## src/rtl/lsu_rmw_pkg.sv

```systemverilog
// Shared definitions for the load/store unit.
// funct3 codes, FSM state type and the alignment/legality helpers.
package lsu_pkg;

  localparam logic [2:0] F3_B  = 3'b000;
  localparam logic [2:0] F3_H  = 3'b001;
  localparam logic [2:0] F3_W  = 3'b010;
  localparam logic [2:0] F3_BU = 3'b100;
  localparam logic [2:0] F3_HU = 3'b101;

  typedef enum logic {
    IDLE,
    MERGE
  } lsu_state_t;

  function automatic logic is_misaligned(
    input logic [2:0] funct3,
    input logic [1:0] addr
  );
    logic m;
    m = 1'b0;
    case (funct3)
      F3_H, F3_HU: m = addr[0];
      F3_W:        m = |addr;
      default:     m = 1'b0;
    endcase
    return m;
  endfunction

  // Stores have no unsigned forms, so only B/H/W are legal for them.
  function automatic logic is_legal(
    input logic       we,
    input logic [2:0] funct3
  );
    logic l;
    l = 1'b0;
    case (funct3)
      F3_B, F3_H, F3_W: l = 1'b1;
      F3_BU, F3_HU:     l = !we;
      default:          l = 1'b0;
    endcase
    return l;
  endfunction

endpackage

```

## src/rtl/lsu_rmw_if.sv

```systemverilog
// Core-side request/response bundle of the load/store unit.
// master = core, slave = lsu.
interface lsu_rmw_if;

  logic        req_valid;
  logic        req_ready;
  logic        req_we;
  logic [2:0]  req_funct3;
  logic [31:0] req_addr;
  logic [31:0] req_wdata;
  logic        resp_valid;
  logic [31:0] resp_rdata;
  logic        resp_err;

  modport master (
    output req_valid, req_we, req_funct3,
    output req_addr, req_wdata,
    input  req_ready,
    input  resp_valid, resp_rdata, resp_err
  );

  modport slave (
    input  req_valid, req_we, req_funct3,
    input  req_addr, req_wdata,
    output req_ready,
    output resp_valid, resp_rdata, resp_err
  );

endinterface

```

## src/rtl/lsu_rmw_align.sv

```systemverilog
// Lane extraction for loads and lane merging for sub-word stores.
// Purely combinational.
module lsu_align
  import lsu_pkg::*;
(
  input  logic [31:0] word,
  input  logic [31:0] wdata,
  input  logic [1:0]  off,
  input  logic [2:0]  funct3,
  output logic [31:0] load_data,
  output logic [31:0] merge_word
);

  function automatic logic [31:0] load_extract(
    input logic [31:0] w,
    input logic [1:0]  a,
    input logic [2:0]  f3
  );
    logic [7:0]  b;
    logic [15:0] h;
    logic [31:0] r;
    b = w[{a, 3'b000} +: 8];
    h = a[1] ? w[31:16] : w[15:0];
    case (f3)
      F3_B:    r = {{24{b[7]}}, b};
      F3_BU:   r = {24'h0, b};
      F3_H:    r = {{16{h[15]}}, h};
      F3_HU:   r = {16'h0, h};
      default: r = w;
    endcase
    return r;
  endfunction

  function automatic logic [31:0] store_merge(
    input logic [31:0] old,
    input logic [31:0] wd,
    input logic [1:0]  a,
    input logic [2:0]  f3
  );
    logic [31:0] m;
    m = old;
    case (f3)
      F3_B: m[{a, 3'b000} +: 8] = wd[7:0];
      F3_H: begin
        if (a[1]) m[31:16] = wd[15:0];
        else      m[15:0]  = wd[15:0];
      end
      default: m = wd;
    endcase
    return m;
  endfunction

  assign load_data  = load_extract(word, off, funct3);
  assign merge_word = store_merge(word, wdata, off, funct3);

endmodule

```

## src/rtl/lsu_rmw.sv

```systemverilog
// Load/store unit in front of a word-only dmem.
// Sub-word stores take a read cycle plus a MERGE write cycle.
module lsu_rmw
  import lsu_pkg::*;
#(
  parameter int DMEM_ADDR_WIDTH = 10
) (
  input  logic                       clk,
  input  logic                       reset_n,
  lsu_rmw_if.slave                   bus,
  output logic [DMEM_ADDR_WIDTH-1:0] dmem_addr,
  output logic [31:0]                dmem_din,
  output logic                       dmem_read,
  output logic                       dmem_write,
  input  logic [31:0]                dmem_dout
);

  lsu_state_t                 state;
  logic [DMEM_ADDR_WIDTH-1:0] addr_q;
  logic [31:0]                merge_q;

  logic                       accept;
  logic                       err;
  logic                       ok;
  logic                       is_word;
  logic                       rmw;
  logic [DMEM_ADDR_WIDTH-1:0] word_idx;
  logic [31:0]                load_data;
  logic [31:0]                merge_word;

  // Upper address bits wrap into dmem.
  logic unused_addr_hi;
  assign unused_addr_hi =
    ^bus.req_addr[31:DMEM_ADDR_WIDTH+2];

  assign bus.req_ready = (state == IDLE);

  assign accept   = bus.req_valid & (state == IDLE);
  assign err      = !is_legal(bus.req_we, bus.req_funct3)
                  | is_misaligned(bus.req_funct3,
                                  bus.req_addr[1:0]);
  assign ok       = accept & !err;
  assign is_word  = (bus.req_funct3 == F3_W);
  assign rmw      = ok & bus.req_we & !is_word;
  assign word_idx = bus.req_addr[DMEM_ADDR_WIDTH+1:2];

  lsu_align u_align (
    .word       (dmem_dout),
    .wdata      (bus.req_wdata),
    .off        (bus.req_addr[1:0]),
    .funct3     (bus.req_funct3),
    .load_data  (load_data),
    .merge_word (merge_word)
  );

  always_comb begin
    dmem_read  = ok & (!bus.req_we | !is_word);
    dmem_write = ok & bus.req_we & is_word;
    dmem_addr  = word_idx;
    dmem_din   = bus.req_wdata;
    if (state == MERGE) begin
      dmem_read  = 1'b0;
      dmem_write = 1'b1;
      dmem_addr  = addr_q;
      dmem_din   = merge_q;
    end
  end

  // resp_valid for a sub-word store lands in the MERGE cycle itself.
  always_ff @(posedge clk or negedge reset_n) begin
    if (!reset_n) begin
      state          <= IDLE;
      addr_q         <= '0;
      merge_q        <= '0;
      bus.resp_valid <= 1'b0;
      bus.resp_rdata <= '0;
      bus.resp_err   <= 1'b0;
    end else begin
      bus.resp_valid <= accept;
      unique case (state)
        IDLE: begin
          if (accept) begin
            bus.resp_err   <= err;
            bus.resp_rdata <= (ok & !bus.req_we)
                            ? load_data : 32'h0;
          end
          if (rmw) begin
            state   <= MERGE;
            addr_q  <= word_idx;
            merge_q <= merge_word;
          end
        end
        MERGE: state <= IDLE;
      endcase
    end
  end

endmodule

```

## src/flat_wrapper.sv

```systemverilog
// flat-port wrapper written by rule: the top's interface ports become plain ports
module lsu_rmw_flat import lsu_pkg::*;
#(
  parameter int DMEM_ADDR_WIDTH = 10
)
  (clk, reset_n, dmem_addr, dmem_din, dmem_read, dmem_write, dmem_dout, bus_req_valid, bus_req_we, bus_req_funct3, bus_req_addr, bus_req_wdata, bus_req_ready, bus_resp_valid, bus_resp_rdata, bus_resp_err);
  lsu_rmw_if bus_i ();
  input  logic clk;
  input  logic reset_n;
  output logic [DMEM_ADDR_WIDTH-1:0] dmem_addr;
  output logic [31:0] dmem_din;
  output logic dmem_read;
  output logic dmem_write;
  input  logic [31:0] dmem_dout;
  input wire logic [$bits(bus_i.req_valid)-1:0] bus_req_valid;
  input wire logic [$bits(bus_i.req_we)-1:0] bus_req_we;
  input wire logic [$bits(bus_i.req_funct3)-1:0] bus_req_funct3;
  input wire logic [$bits(bus_i.req_addr)-1:0] bus_req_addr;
  input wire logic [$bits(bus_i.req_wdata)-1:0] bus_req_wdata;
  output wire logic [$bits(bus_i.req_ready)-1:0] bus_req_ready;
  output wire logic [$bits(bus_i.resp_valid)-1:0] bus_resp_valid;
  output wire logic [$bits(bus_i.resp_rdata)-1:0] bus_resp_rdata;
  output wire logic [$bits(bus_i.resp_err)-1:0] bus_resp_err;
  assign bus_i.req_valid = bus_req_valid;
  assign bus_i.req_we = bus_req_we;
  assign bus_i.req_funct3 = bus_req_funct3;
  assign bus_i.req_addr = bus_req_addr;
  assign bus_i.req_wdata = bus_req_wdata;
  assign bus_req_ready = bus_i.req_ready;
  assign bus_resp_valid = bus_i.resp_valid;
  assign bus_resp_rdata = bus_i.resp_rdata;
  assign bus_resp_err = bus_i.resp_err;
  lsu_rmw #(.DMEM_ADDR_WIDTH(DMEM_ADDR_WIDTH)) u_core (.clk(clk), .reset_n(reset_n), .bus(bus_i), .dmem_addr(dmem_addr), .dmem_din(dmem_din), .dmem_read(dmem_read), .dmem_write(dmem_write), .dmem_dout(dmem_dout));
endmodule
```

## config.mk

```make
export PLATFORM = ihp-sg13g2
export DESIGN_NAME = lsu_rmw_flat
export DESIGN_NICKNAME = d
export VERILOG_FILES = /design/src/rtl/lsu_rmw_pkg.sv /design/src/rtl/lsu_rmw_if.sv /design/src/rtl/lsu_rmw_align.sv /design/src/rtl/lsu_rmw.sv /design/src/flat_wrapper.sv
export SDC_FILE = /design/constraint.sdc
export NUM_CORES = 1
export LEC_CHECK = 0
export BUFFER_PORTS_ARGS = -buffer_cell sg13g2_buf_4
export CORE_ASPECT_RATIO = 0.8
export CORE_UTILIZATION = 57
export CTS_BUF_LIST = sg13g2_buf_4
export DETAILED_ROUTE_END_ITERATION = 8
export HOLD_SLACK_MARGIN = 0.08
export PLACE_DENSITY = 0.89
export SETUP_SLACK_MARGIN = 0.4
export SLEW_MARGIN = 20
export SYNTH_ARGS = -nofsm -noshare
export SYNTH_HDL_FRONTEND = slang
export SYNTH_SLANG_ARGS = --single-unit
```

## constraint.sdc

```tcl
create_clock -name clk -period 3 [get_ports clk]
set_input_delay 0 -clock clk [delete_from_list [all_inputs] [get_ports clk]]
set_output_delay 0 -clock clk [all_outputs]
set_load 0.01 [all_outputs]
```

==> flow_results.org <==
** Global route
- Via count of the first global-routing pass :: ~5300
- The initial antenna violation count came to 0.
- Sum of overflow across all layers after global routing :: 0
- Wire length of the first global-routing pass :: 40900 um
- Global routing used 14.4% of the available tracks across all layers.
- Entering global routing, the biggest net connects 17 pins.

** Timing
- Worst slew slack as a fraction of its limit :: a little over two thirds
- The worst path in the final design needs a cycle of 2.29 ns, including I/O delays and setup.
- At the pin with the least slew margin, the transition time is 0.757 ns.
- Number of endpoints failing setup at the final stage :: 0
- Portion of the clock cycle consumed by the worst path in the final layout :: around three quarters
- Setup repair after global routing left no endpoint under its margin.
- FMAX :: 437 MHz
- For the final routed database, the setup TNS stands at 0 ns.
- Clock skew after layout :: 0.00674 ns
- The number of max-slew violations in the final report came to 0.
- The max-fanout violation count came to 1.
- The final-report hold violation count was 0.

** Place
- At the end of routability-driven placement, the weighted congestion stood at between 0.5 and 0.6.
- HPWL reported at the end of detailed placement :: 19100 um
- Number of port buffers :: about 160

** Floorplanning
- Number of tap instances :: 0
- Die height :: 146 um
- Core footprint :: 0.0146 mm^2
- The die is between 150 and 200 um wide.
- Initial Utilization :: 59.9%
- Top-level port count :: 182
- Area of the die :: 0.0253 mm^2
- Row count :: 28

** Clock network
- Clock-pin slew was measured on the worst setup and hold paths at roughly 0.05 ns.
- Cells resized by post-CTS repair :: 0
- The clock tree synthesis step divided the H-tree into 4 levels.
- The root buffer cell chosen for the clock tree is sg13g2_buf_4.
- Clock network latency to the later pin of the worst-skew pair :: roughly 0.29 ns
- Clock tree synthesis inserted a total of 17 buffers.
- TritonCTS clock tree :: done
- Number of buffers between clock root and the deepest sink :: 2
- CTS Sinks :: 77

** Drt
- In the routed design, unresolved DRC markers number 0.
- Via/cell ratio :: slightly below 7
- For this run, the detailed router's first-pass iteration total came to 5.
- In this run, the number of DRC markers left after iteration 0 of detailed routing was about 570.
- In this run the remaining antenna-violating nets after routing total 0.
- Dividing the detail-routed wire length by the instance count gives between 30 and 40 um.
- Via total after detailed routing :: 5338
- Summed over all layers, the routed wires come to 27000 um.

** Yosys
- Register area share after synthesis :: between 40% and 50%
- The commonest cells after synthesis are 106 x sg13g2_mux2_1, 77 x sg13g2_dfrbpq_1, 57 x sg13g2_nand2_1.
- For this run, the number of Yosys warnings is 1.
- The number of nets in the synthesized netlist is 598.
- In this run the mean area of a mapped cell was 17.7 um^2.
- Cell area after technology mapping :: 0.00876 mm^2
- By area the synthesized netlist is led by sg13g2_dfrbpq_1 43%, sg13g2_mux2_1 22%, sg13g2_o21ai_1 5.8%.
- Biggest area consumer among synthesized cells :: sg13g2_dfrbpq_1
- In the post-synthesis netlist, the cell with the most instances is sg13g2_mux2_1.
- After synthesis, the netlist uses 30 different library cells.
- The share of synthesized area in the top cell type comes to 43.0%.
- Count of state elements after synthesis :: 77
- After technology mapping, the gate count stands at around 500.
- Most frequently used flop master after synthesis :: sg13g2_dfrbpq_1

** Pwr
- Clock Power Share :: between 10% and 20%
- Across the VDD grid, the largest voltage drop is 5.02 mV.
- Sequential cells account for approximately three fifths of the total power.
- The internal power of the cells totals 2140 uW.
- In this run, the combinational gates consume 21.1% of the power.
- Reported net switching power :: 559 uW
- Power density cells :: roughly 210 mW/mm^2
- Proportion of total power due to net switching :: 20.7%
- For this design the static power due to leakage is roughly 0.26 uW.

** Run
- The tool flagged a number of max-cap violations equal to 0.

** Setup path
- Crit-path slowest cell :: sg13g2_nor3_1
- In this run the worst path has a maximum fanout of 8.
- Delay contributed by the slowest stage of the critical path :: between 0.4 and 0.5 ns
- Walking the worst path, the cells encountered are dlygate4sd3_1 > buf_4 > buf_1 > buf_1 > buf_1 > nor3_1 > a221oi_1 > dlygate4sd3_1 > o21ai_1 > dlygate4sd3_1.
- The critical path is of the input pin to register type.
- STA puts the critical path data required time at around 3.2 ns.
- The worst setup path is launched from an input pin.
- The worst setup path is captured at a register.
- Worst EP arrival :: approximately 2.5 ns

** Cells and area
- The post-route netlist has a little under a quarter of its cells at a drive strength greater than 1.
- Final Core Density :: 86.7%
- Nets :: 879
- From synthesis to final layout, the design area changed by 44.8%.
- The number of antenna diodes in the final layout is 0.

** Status
- The run finished, with violations left.
- The final reports fail on fanout limit.

** Worst hold path
- Hold/Removal Path Class :: input pin to register
[registers in the layout (all words and copies together), names as in the netlist]
name                   flops
u_core.addr_q             10
u_core.bus.resp_err        1
u_core.bus.resp_rdata     32
u_core.bus.resp_valid      1
u_core.merge_q            32
u_core.state               1
[final timing paths]
check	startpoint	endpoint	slack, ns	depth (start not counted)
hold reg to reg	u_core.bus.resp_rdata[19]$_DFFE_PN0P_	u_core.bus.resp_rdata[19]$_DFFE_PN0P_	0.29	2
max in group asynchronous	reset_n	u_core.bus.resp_rdata[14]$_DFFE_PN0P_	1.81	6
min in group asynchronous	reset_n	u_core.addr_q[4]$_DFFE_PN0P_	0.30	2
setup / recovery	bus_req_funct3[1]	u_core.bus.resp_rdata[0]$_DFFE_PN0P_	0.71	10
setup reg to reg	u_core.state$_DFF_PN0_	u_core.merge_q[2]$_DFFE_PN0P_	1.07	8
hold / removal	bus_req_funct3[2]	u_core.merge_q[24]$_DFFE_PN0P_	0.12	4
[stage by stage]
step                      cell area (um^2)  cells  hold WS (ns)  power [uW]  worst slack (ns)
after global placement               11000    672         0.197        2130              1.25
after detailed placement             11000    672         0.199        2150              1.19
after global routing                 12700    777         0.104        2800             0.642
after floorplan                       8760    495        0.0970        1910              1.85
final                                12700    777         0.118        2700             0.714
after CTS                            12700    777        0.0949        2670             0.796
[logic make-up after synthesis]
group	share of synthesized area [%]
mux	22.4
buf+inv	6.48
simple gates	15.3
flops	43.0
compound gates	12.8
[cells in the final DEF (no fill, tap or decap), types with 6 or more instances in the layout]
cell,Yosys,layout
sg13g2_nor2_1,6,6
sg13g2_nor2b_1,6,6
sg13g2_mux2_1,106,106
sg13g2_and4_1,9,9
sg13g2_o21ai_1,56,56
sg13g2_nand4_1,8,8
sg13g2_a221oi_1,16,16
sg13g2_buf_1,29,64
sg13g2_nand2b_1,10,10
sg13g2_dlygate4sd3_1,0,85
sg13g2_a21oi_1,19,19
sg13g2_a22oi_1,18,18
sg13g2_nand3_1,25,25
sg13g2_dfrbpq_1,77,77
sg13g2_nand2_1,57,57
sg13g2_inv_1,4,7
sg13g2_nand3b_1,6,6
sg13g2_buf_4,5,178
[power by group through the flow]
stage	combinational, uW	sequential [uW]	clock (uW)
final	569	1670	461
after global routing	608	1680	506
after CTS	549	1670	457
after detailed placement	469	1680	0
after global placement	447	1680	0
after floorplan	246	1660	0
[per-layer routing]
| metal | track usage (%) | vias to the layer above | wire [um] |
|---|---|---|---|
| Metal4 | 1.94 | 18 | 2510 |
| Metal2 | 38.5 | 2469 | 13700 |
| Metal1 | - | 2438 | - |
| Metal5 | 0 | - | 90 |
| Metal3 | 19.8 | 413 | 10800 |
[critical path, delay by kind of cell]
family	cells	cell delay [ns]
and+or+nand+nor	1	0.43
AOI/OAI and AO/OA	2	0.27
buffers and inverters	7	1.76
[what timing repair did]
action,CTS,global route
hold endpoints to repair,81,0
setup buffers,0,0
hold buffers,85,0
[final cells by class]
| class | instances | area, um^2 |
|---|---|---|
| Multi-Input combinational cell | 364 | 4420 |
| Timing Repair Buffer | 311 | 4200 |
| Clock buffer | 17 | 247 |
| Inverter | 5 | 32.7 |
| Fill cell | 424 | 1940 |
| Sequential cell | 77 | 3770 |
| Clock inverter | 3 | 16.3 |
Power figures use the tool's default switching activity.
